`src/rtl/reg_file_mp.sv`:
```
// -----------------------------------------------------------------------------
// reg_file_mp
//
// Multi-read-port integer register file for the decode stage. Every register
// carries a pending-write (busy) bit, so issue logic can detect operands that
// still wait for writeback. After reset, a clear sequencer writes zero into
// every register, one register per cycle. The file reports init_done once that
// sequence has finished. While the clear runs, writes and issues are ignored,
// and all read ports return 0 / not-busy.
//
// Parameters
//   XLEN   data width in bits
//   NREGS  number of architectural registers (power of two, >= 4)
//   NRD    number of read ports (1..4)
//
// Ports
//   clk        clock, all state updates on the rising edge
//   rst_n      asynchronous active-low reset, forces the clear sequence
//   ra         read addresses, port i at [i*AW +: AW]
//   rdata      read data, port i at [i*XLEN +: XLEN]
//   rbusy      per-port flag: addressed register has an outstanding write
//   we/wa/wd   writeback enable / address / data
//   iss_valid  an instruction was issued that will write iss_rd
//   iss_rd     destination register of the issued instruction
//   init_done  clear sequence finished, file usable
//   a0         contents of register 10 (0 if NREGS <= 10 or not initialised)
//
// Build option
//   REGFILE_BYPASS_EN  when defined, a same-cycle writeback is forwarded
//                      combinationally to every read port that addresses it,
//                      and that port's rbusy is masked. When undefined, reads
//                      return the pre-edge contents.
// -----------------------------------------------------------------------------
module reg_file_mp #(
  parameter int XLEN  = 32,
  parameter int NREGS = 32,
  parameter int NRD   = 2,
  localparam int AW   = $clog2(NREGS)
) (
  input  logic                clk,
  input  logic                rst_n,
  input  logic [NRD*AW-1:0]   ra,
  output logic [NRD*XLEN-1:0] rdata,
  output logic [NRD-1:0]      rbusy,
  input  logic                we,
  input  logic [AW-1:0]       wa,
  input  logic [XLEN-1:0]     wd,
  input  logic                iss_valid,
  input  logic [AW-1:0]       iss_rd,
  output logic                init_done,
  output logic [XLEN-1:0]     a0
);

  localparam logic [AW-1:0] LAST_IDX = AW'(NREGS - 1);

  typedef enum logic {
    S_INIT = 1'b0,
    S_RUN  = 1'b1
  } state_e;

  state_e           state_q, state_d;
  logic [AW-1:0]    cnt_q, cnt_d;
  logic [NREGS-1:0] busy_q, busy_d;

  // Register array holds data only; it is cleared by the sequencer rather than
  // by the reset network.
  logic [XLEN-1:0]  regs_q [NREGS];

  logic             run;
  logic             clr_en;
  logic             wb_hit;
  logic             iss_hit;
  logic             wr_en;
  logic [AW-1:0]    wr_addr;
  logic [XLEN-1:0]  wr_data;

  // ---------------------------------------------------------------------------
  // FSM: state register (with clear counter and scoreboard)
  // ---------------------------------------------------------------------------
  always_ff @(posedge clk or negedge rst_n) begin
    if (!rst_n) begin
      state_q <= S_INIT;
      cnt_q   <= '0;
      busy_q  <= '0;
    end else begin
      state_q <= state_d;
      cnt_q   <= cnt_d;
      busy_q  <= busy_d;
    end
  end

  // ---------------------------------------------------------------------------
  // FSM: next-state logic
  // ---------------------------------------------------------------------------
  always_comb begin
    state_d = state_q;
    cnt_d   = cnt_q;
    unique case (state_q)
      S_INIT: begin
        cnt_d = cnt_q + AW'(1);
        // The edge that clears the last register also enters RUN.
        if (cnt_q == LAST_IDX) begin
          state_d = S_RUN;
        end
      end
      S_RUN: begin
        cnt_d = cnt_q;
      end
      default: begin
        state_d = S_INIT;
      end
    endcase
  end

  // ---------------------------------------------------------------------------
  // FSM: output decode
  // ---------------------------------------------------------------------------
  always_comb begin
    run       = 1'b0;
    clr_en    = 1'b0;
    init_done = 1'b0;
    unique case (state_q)
      S_INIT: begin
        clr_en = 1'b1;
      end
      S_RUN: begin
        run       = 1'b1;
        init_done = 1'b1;
      end
      default: begin
        clr_en = 1'b0;
      end
    endcase
  end

  // Register 0 is hard-wired, so neither writebacks nor issues aimed at it have
  // any effect on data or scoreboard.
  assign wb_hit  = run && we && (wa != '0);
  assign iss_hit = run && iss_valid && (iss_rd != '0);

  // ---------------------------------------------------------------------------
  // Scoreboard next state. The set is applied after the clear, so that when a
  // writeback and a new issue hit the same register, the newer instruction
  // keeps ownership of it.
  // ---------------------------------------------------------------------------
  always_comb begin
    busy_d = busy_q;
    if (wb_hit) begin
      busy_d[wa] = 1'b0;
    end
    if (iss_hit) begin
      busy_d[iss_rd] = 1'b1;
    end
  end

  // ---------------------------------------------------------------------------
  // Single write port, shared by the clear sequencer and writeback
  // ---------------------------------------------------------------------------
  always_comb begin
    wr_en   = clr_en | wb_hit;
    wr_addr = wa;
    wr_data = wd;
    if (clr_en) begin
      wr_addr = cnt_q;
      wr_data = '0;
    end
  end

  always_ff @(posedge clk) begin
    if (wr_en) begin
      regs_q[wr_addr] <= wr_data;
    end
  end

  // ---------------------------------------------------------------------------
  // Read ports
  // ---------------------------------------------------------------------------
  for (genvar p = 0; p < NRD; p++) begin : g_rd
    logic [AW-1:0] addr;
    logic          byp;

    assign addr = ra[p*AW +: AW];

`ifdef REGFILE_BYPASS_EN
    // wb_hit already excludes register 0 and the INIT state.
    assign byp = wb_hit && (wa == addr);
`else
    assign byp = 1'b0;
`endif

    assign rdata[p*XLEN +: XLEN] = (!run || (addr == '0)) ? '0 :
                                   byp                    ? wd :
                                                            regs_q[addr];

    assign rbusy[p] = run && busy_q[addr] && !byp;
  end

  // ---------------------------------------------------------------------------
  // Debug view of register 10. Gated to 0 until the clear has reached it.
  // ---------------------------------------------------------------------------
  if (NREGS > 10) begin : g_a0
    localparam logic [AW-1:0] A0_IDX = AW'(10);
    assign a0 = run ? regs_q[A0_IDX] : '0;
  end else begin : g_no_a0
    assign a0 = '0;
  end

endmodule

```
`config.mk`:
```
export PLATFORM = ihp-sg13g2
export DESIGN_NAME = reg_file_mp
export DESIGN_NICKNAME = d
export VERILOG_FILES = /design/src/rtl/reg_file_mp.sv
export SDC_FILE = /design/constraint.sdc
export NUM_CORES = 1
export LEC_CHECK = 0
export BUFFER_PORTS_ARGS = -buffer_cell sg13g2_buf_2
export CAP_MARGIN = 20
export CORE_MARGIN = 30
export CORE_UTILIZATION = 35
export CTS_CLUSTER_SIZE = 4
export DETAILED_ROUTE_END_ITERATION = 6
export GPL_ROUTABILITY_DRIVEN = 0
export REMOVE_ABC_BUFFERS = 1
export SLEW_MARGIN = 20
export SYNTH_ARGS = -nofsm -noshare
export SYNTH_HDL_FRONTEND = slang
export SYNTH_SLANG_ARGS = --single-unit
```
`constraint.sdc`:
```
create_clock -name clk -period 2.6 [get_ports clk]
set_input_delay 0.39 -clock clk [delete_from_list [all_inputs] [get_ports clk]]
set_output_delay 0.39 -clock clk [all_outputs]
set_load 0.03 [all_outputs]
```
# ---- After elaboration in Yosys (flattened, before gate mapping)
# Memory sizes are Yosys's and may differ from the RTL's.
# Index checks and enable logic that the tools add are counted.
# Widths: inputs -> output; s select.
dict set report word_totals {
  ram_bits 1024
  inputBits 56
  register_bits 38
  out_inout_bits 99
  wordCells 53
  mem_count 1
}
# name depth width read_ports rd_clocked_by_memory_dff write_ports line
set mem_list {}
lappend mem_list {regs_q 32 32 3 0 1 67} ;# logic [XLEN-1:0] regs_q [NREGS];
dict set report classes {
  muxes 22
  order_cmp 6
  n_bitwise 4
  addsub 1
  n_eq_ne 1
  reduce_logical 15
}
# op count
set ops {}
lappend ops {{$mux 32} 6}
lappend ops {{$and 32x32->32} 1}
lappend ops {{$not 32->32} 1}
lappend ops {{$or 32x32->32} 1}
lappend ops {{$lt 5x6->1 const B} 4}
lappend ops {{$bmux 1 s5} 2}
lappend ops {{$demux 1 s5} 2}
lappend ops {{$ge 5x1->1 const B} 2}
lappend ops {{$logic_not 5->1} 2}
lappend ops {{$mux 1} 10}
lappend ops {{$mux 5} 2}
lappend ops {{$reduce_bool 5->1} 2}
lappend ops {{$logic_and 1x1->1} 8}
lappend ops {{$add 5x1->5 const B} 1}
lappend ops {{$eq 5x5->1 const B} 1}
lappend ops {{$logic_or 1x1->1} 2}
lappend ops {{$logic_not 1->1} 1}
lappend ops {{$or 1x1->1} 1}

# ---- Longest topological paths before layout
# Gate-level depths: netlist of run 1.
dict set report depth {
  ltp_word 9
  ltp_mapped 11
}

# ---- Worst setup path before layout of run 1
# Ideal clock, no wire load.
dict set report synth_timing {
  path_type {input port to output port}
  startpoint {input ra[0]}
  endpoint {output rdata[27]}
  slack_ns 0.703
  path_buffers 3
  stages 7
  arrival_time_ns 1.507
  path_cell_list {buf_8 > buf_8 > buf_2 > mux4_1 > mux2_1 > nor2_1 > nor4_1}
}
dict set report synth_via {
  elab_chain_cells 3
}
# item line
set synth_rtl {}
lappend synth_rtl {{from (decl)} 42} ;# input logic [NRD*AW-1:0] ra,
lappend synth_rtl {{branches (longest 2 deep; another with $mem_v2 32x32)} n/a}
lappend synth_rtl {{$mux 32 (*)} 191} ;# assign rdata[p*XLEN +: XLEN] = (!run || (addr == '0)) ? '0 :
lappend synth_rtl {{to (decl)} 43} ;# output logic [NRD*XLEN-1:0] rdata,
# Every way passes the cells marked *.

# ---- Worst setup path in the final report of run 1
dict set report layout_timing {
  startpoint {input ra[7]}
  endpoint {output rdata[34]}
}
# The elaborated chain is that of the path after synthesis.

==> flow_metrics.py, run 1 <==
metrics = {
    "route": {
        "first_pass_iters": 5,
        "drc": 0,
        "ant_nets": 0,
        "avgRoutedWirePerCell_um": 39.2,
        "first_iter_violations": 3165,
        "vias_per_cell": 6.65,
        "vias": 48600,
        "wl_mm": 286,
    },
    "logic_synthesis": {
        "synth-xor-area-share_pct": 0.0657,
        "synthSimpleGateAreaFrac_pct": 11.2,
        "synth_top_cells_by_area": "dfrbpq_1 47%, mux4_1 15%, o21ai_1 9.5%, nand2_1 6.3%, mux2_1 5.1%",
        "yosysTopAreaCell": "dfrbpq_1",
        "synth_seq_cells": 1061,
        "synth_compound_area_share_pct": 12.0,
        "synth_comb_area_leader": "multiplexers",
        "netlist_area_sq_um": 110000,
        "synth-seq-area-share_pct": 47.1,
        "yosys_most_used_dff": "dfrbpq_1",
        "yosysWarnings": 1,
        "syn-mean-instance-area_sq_um": 20.4,
        "synth_top_area_share_pct": 47.1,
        "synth.mux.area_fraction_pct": 19.6,
        "synth_cells": 5404,
        "synthDistinctLibCells": 40,
    },
    "pwr": {
        "p_sw_mw": 10.4,
        "leakage_nw": 12300,
        "ir_drop_v": 0.0127,
        "internal_power_mw": 47.0,
        "p_seq_share_pct": 42.9,
        "cellPowerDensity_nw_per_um2": 427,
        "p_comb_share_pct": 7.6,
        "power_frac_clock_pct": 49.5,
        "switching_share_pct": 18.2,
    },
    "clock_tree": {
        "root_buffer": "buf_16",
        "clock_path_buffers": 4,
        "clock_sinks": 1061,
        "cts_hold_buf": 0,
        "clock_latency_ns": 0.44,
        "cts_setup_buffers": 0,
        "post_cts_resized": 13,
        "numCtsBuffers": 347,
        "cts.htree.levels": 6,
        "clk_pin_slew_ns": 0.02,
        "cts_tree": "built",
    },
    "sta": {
        "min_period_ns": 2.51,
        "final_max_slew_viol_count": 0,
        "hold_viol": 0,
        "drv_fanout": 1,
        "hold_slack_ns": 0.194,
        "fin_ws_ns": 0.0913,
        "fin_skew_ns": 0.0167,
        "fin_tns_setup_ns": 0,
        "min_period_over_period_pct": 96.5,
        "max-slew-margin-rel_pct": 79.4,
        "tightest_slew_ns": 0.515,
        "grt_setup_unrepaired": "no",
        "max_freq_mhz": 399,
        "finalSetupViolCount": 0,
    },
    "finish": {
        "syn_to_final_growth_pct": 21.8,
        "fillers": 18100,
        "ff_latch_area_sq_um": 52000,
        "stdcell_count": 7301,
        "drive_gt1_share_pct": 13.2,
        "final_util_pct": 42.9,
        "fin_nets": 7327,
        "diodes": 0,
        "multi_input_area_sq_um": 47500,
    },
    "placed_design": {
        "dp.cells": 6922,
        "pre_cts_ws_ns": -0.0574,
        "port_buffers": 154,
        "hpwl_mm": 220,
    },
    "worst_setup_path": {
        "worstPathArrival_ns": 2.12,
        "worstSetupPathType": "primary input to primary output",
        "worstPathMaxFanout": 8,
        "crit_required_ns": 2.21,
        "crit_path_end_kind": "primary output",
        "cp-start-kind": "primary input",
    },
    "hold_path": {
        "hold_path.class": "primary input to register",
    },
    "grt": {
        "grt_overflow": 0,
        "grt_max_degree": 17,
        "grt_usage_pct": 9.26,
        "grt_antenna_before_repair": 3,
        "grt_pass1_wl_mm": 408,
        "grt_pass1_vias": 48100,
    },
    "floorplan": {
        "dieArea_sq_um": 386000,
        "nWellTaps": 0,
        "dieWidth_um": 622,
        "core_area_sq_um": 314000,
        "rows": 148,
        "top_level_ports": 155,
        "die_height_um": 622,
        "start_util_pct": 35.2,
    },
    "status": {
        "status": "complete, but fails checks",
        "violations": "fanout limit",
    },
    "job": {
        "drv_cap": 0,
    },
}
==> cells by family (layout without fill, tap and decap cells) <==
logic type	count (synthesis)	count (layout)
compound gates	1387	1387
mux	730	730
xor+xnor	5	5
buf+inv	680	1554
other cells	1	1024
flops	1061	1061
simple gates	1540	1540
==> per-layer routing <==
layer	vias to the layer above	track usage [%]	routed length [um]	part of all wire, %
Metal1	23400	-	-	-
Metal2	23400	21.4	139000	48
Metal3	1743	15.7	133000	46
Metal4	32	0.513	14500	5.1
Metal5	-	0	300	0.10
==> cell usage in the layout (no fill, tap or decap), types with 19 or more instances in the layout <==
| master | Yosys | routed |
|---|---|---|
| nor2b_1 | 29 | 27 |
| a22oi_1 | 80 | 80 |
| nand3b_1 | 19 | 19 |
| a21oi_1 | 55 | 54 |
| buf_8 | 150 | 52 |
| a221oi_1 | 86 | 86 |
| buf_4 | 120 | 69 |
| o21ai_1 | 1162 | 1162 |
| dfrbpq_1 | 1061 | 1060 |
| nor2_1 | 112 | 108 |
| buf_1 | 138 | 665 |
| nand2b_1 | 142 | 142 |
| nand2_2 | 80 | 81 |
| mux4_1 | 421 | 421 |
| tiehi | 1 | 1024 |
| nand3_1 | 40 | 40 |
| nand4_1 | 28 | 28 |
| and2_1 | 83 | 80 |
| inv_1 | 35 | 36 |
| buf_2 | 168 | 351 |
| buf_16 | 68 | 379 |
| nand2_1 | 956 | 955 |
| mux2_1 | 309 | 309 |
==> power by group through the flow <==
stage                     clock (mW)  combinational (mW)  sequential [mW]
final                           28.5                4.35             24.6
after global routing            29.2                4.70             24.7
after CTS                       28.4                4.30             24.6
after detailed placement           0                4.26             24.7
after global placement             0                4.19             24.7
after floorplan                    0                2.63             24.4
==> sequential cells by signal (all words and copies together) (netlist names) <==
name and cells:
state_q 1, cnt_q 5, regs_q 1024, busy_q 31
==> worst max-delay path, stage by stage <==
cell and delay, ns:
buf_2 0.15, buf_8 0.15, buf_8 0.11, buf_2 0.20, buf_1 0.17, mux4_1 0.22, a221oi_1 0.30, a21oi_1 0.22
buf_2 0.17
==> cells in the mapped netlist (all sizes together), types with 2 or more instances <==
library cell,n
nand2,1036
nor4,22
nand3,40
or2,6
buf,644
nand4,28
or3,6
mux4,421
xnor2,4
nor2,114
dfrbpq,1061
nor2b,31
a221oi,86
inv,36
nand2b,144
nor3,7
a22oi,80
a21oi,56
mux2,309
o21ai,1162
and2,83
a21o,3
and4,2
nand3b,19
==> metrics by stage <==
stage	power [mW]	instance area [sq um]
2_1_floorplan	27.1	107000
3_3_place_gp	28.9	117000
3_5_place_dp	29.0	117000
4_1_cts	57.3	134000
5_1_grt	58.6	135000
6_report	57.4	135000
==> area by class of cell <==
cell class | instances | area share [%]
clock buffers | 377 | 12.7
clock inverters | 2 | 0.00944
inverters | 36 | 0.147
multi-input cells | 3662 | 35.3
flip-flops and latches | 1061 | 38.6
tie cells | 1024 | 5.52
repair buffers | 1139 | 7.68
==> worst paths after layout <==
path	slack, ns	cells after the start	startpoint	endpoint
min reg2reg	0.28	1	regs_q[0][1]	regs_q[0][1]
max reg2reg	0.39	9	state_q	regs_q[28][19]
max	0.09	9	ra[7]	rdata[34]
max in group asynchronous	1.86	3	rst_n	busy_q[8]
min in group asynchronous	0.22	1	rst_n	busy_q[3]
min	0.19	3	iss_valid	busy_q[11]
(Power assumes the default switching activity.)
==> inputs of run 2 (changes only) <==
--- a/config.mk
+++ b/config.mk
@@ -12,6 +12,7 @@
 export CTS_CLUSTER_SIZE = 4
 export DETAILED_ROUTE_END_ITERATION = 6
 export GPL_ROUTABILITY_DRIVEN = 0
+export MAX_ROUTING_LAYER = Metal4
 export REMOVE_ABC_BUFFERS = 1
 export SLEW_MARGIN = 20
 export SYNTH_ARGS = -nofsm -noshare
==> run 2 against run 1 <==
  * Clock power hardly changed
  * Highest routed layer is now Metal4
  * Sequential power hardly changed
  * Critical path type unchanged
  * Hold slack worse by 0.0021 ns
  * Setup slack better by 0.022 ns
  * Non-clock buffer count stayed put
  * The flow still finishes with violations (fanout limit)
  * Critical endpoint unchanged
  * Cell area hardly changed
  * Sequential share of layout area hardly changed
  * Critical path depth stayed put
  * Final cell count stayed put
==> flow_metrics.py, run 2 (synthesized netlist as in run 1, its figures left out) <==
metrics = {
    "pwr": {
        "ir_drop_v": 0.0126,
        "cellPowerDensity_nw_per_um2": 427,
        "leakage_nw": 12300,
        "power_mw": 57.4,
    },
    "route": {
        "drc": 0,
        "first_pass_iters": 6,
        "first_iter_violations": 3193,
        "avgRoutedWirePerCell_um": 39.2,
        "vias_per_cell": 6.64,
        "vias": 48400,
        "ant_nets": 0,
        "wl_mm": 286,
    },
    "grt": {
        "grt_usage_pct": 12.8,
        "grt_max_degree": 17,
        "grt_antenna_before_repair": 2,
        "grt_overflow": 0,
        "grt_pass1_wl_mm": 410,
        "grt_pass1_vias": 48500,
    },
    "floorplan": {
        "start_util_pct": 35.2,
        "core_area_sq_um": 314000,
        "rows": 148,
        "nWellTaps": 0,
        "die_height_um": 622,
        "dieArea_sq_um": 386000,
        "dieWidth_um": 622,
        "top_level_ports": 155,
    },
    "clock_tree": {
        "cts_tree": "built",
        "cts_hold_buf": 0,
        "clock_latency_ns": 0.45,
        "numCtsBuffers": 347,
        "cts.htree.levels": 6,
        "root_buffer": "buf_16",
        "clock_path_buffers": 4,
        "clk_pin_slew_ns": 0.02,
        "clock_sinks": 1061,
    },
    "finish": {
        "syn_to_final_growth_pct": 21.8,
        "final_common_cell": "o21ai_1",
        "regMostFlops": "regs_q",
        "stdcell_count": 7301,
        "fin_nets": 7327,
        "largest_reg_flops": 1024,
        "reg.largest.list": "regs_q x1024, busy_q x31, cnt_q x5",
        "drive_gt1_share_pct": 13.2,
        "final_util_pct": 42.9,
        "final_cell_mix": "1162 x o21ai_1, 1060 x dfrbpq_1, 1024 x tiehi, 955 x nand2_1, 665 x buf_1",
        "fillers": 18100,
        "diodes": 0,
    },
    "sta": {
        "fin_tns_setup_ns": 0,
        "final_max_slew_viol_count": 0,
        "grt_setup_unrepaired": "no",
        "max_freq_mhz": 402,
        "hold_viol": 0,
        "max-slew-margin-rel_pct": 80.3,
        "hold_slack_ns": 0.192,
        "min_period_ns": 2.49,
        "finalSetupViolCount": 0,
        "tightest_slew_ns": 0.494,
        "drv_fanout": 1,
        "fin_skew_ns": 0.0166,
        "min_period_over_period_pct": 95.6,
    },
    "placed_design": {
        "dp.cells": 6922,
        "port_buffers": 154,
        "hpwl_mm": 220,
    },
    "worst_setup_path": {
        "critPathMaxStageDelay_ns": 0.28,
        "worstSetupPathType": "primary input to primary output",
        "worstPathArrival_ns": 2.10,
        "crit_path_end_kind": "primary output",
        "crit_top_cell": "buf_2",
        "crit_required_ns": 2.21,
        "worstPathMaxFanout": 8,
        "cp-start-kind": "primary input",
        "crit_slowest_cell": "a221oi_1",
        "worstPathCellList": "buf_2, buf_8, buf_8, buf_2, buf_1, mux4_1, a221oi_1, a21oi_1, buf_2",
    },
    "status": {
        "status": "complete, but fails checks",
        "violations": "fanout limit",
    },
    "job": {
        "drv_cap": 0,
    },
    "hold_path": {
        "hold_path.class": "primary input to register",
    },
}
-- run 2: what timing repair did --
action                                  in CTS  in global routing
pin swaps                                    0                  0
resized for setup                           13                 14
endpoints found under the setup margin      37                 26
setup buffers                                0                  0
-- run 2: worst paths after layout --
check,from,end,slack [ns],cells after the start
worst max-delay path,ra[7],rdata[34],0.11,9
worst min-delay path,iss_valid,busy_q[11],0.19,3
worst max register to register,state_q,regs_q[28][19],0.39,9
worst min register to register,regs_q[0][25],regs_q[0][25],0.28,1
max in group asynchronous,rst_n,busy_q[8],1.86,3
min in group asynchronous,rst_n,busy_q[3],0.22,1
-- run 2: cell type report --
class / instances / area (sq um) / share of cell area (%)
Inverter: 36 / 198 / 0.147
Timing Repair Buffer: 1139 / 10300 / 7.68
Sequential cell: 1061 / 52000 / 38.6
Clock buffer: 377 / 17100 / 12.7
Tie cell: 1024 / 7430 / 5.52
Multi-Input combinational cell: 3662 / 47500 / 35.3
Clock inverter: 2 / 12.7 / 0.00944
-- run 2: power breakdown --
group          switching, mW  internal (mW)  total, mW
clock                   7.44           21.0       28.5
sequential             0.748           23.9       24.6
combinational           2.26           2.08       4.34
total                   10.4           47.0       57.4
-- run 2: routing by layer --
layer / GRT usage (%) / up-vias / routed length (um)
Metal5: - / - / 0
Metal4: 0.463 / 0 / 15200
Metal3: 15.7 / 1765 / 133000
Metal2: 21.4 / 23200 / 138000
Metal1: - / 23500 / -
-- run 2: per-stage QoR --
stage,setup slack [ns],cell area (sq um)
global route,0.00129,135000
floorplan,-1.90,107000
detailed placement,-0.0574,117000
CTS,0.00414,134000
finish,0.114,135000
global placement,-0.0130,117000
-- run 2: critical path: cells and delay by family --
| kind | cells | cell delay (ns) |
|---|---|---|
| AOI/OAI and AO/OA | 2 | 0.49 |
| buffers and inverters | 6 | 0.97 |
| muxes | 1 | 0.23 |
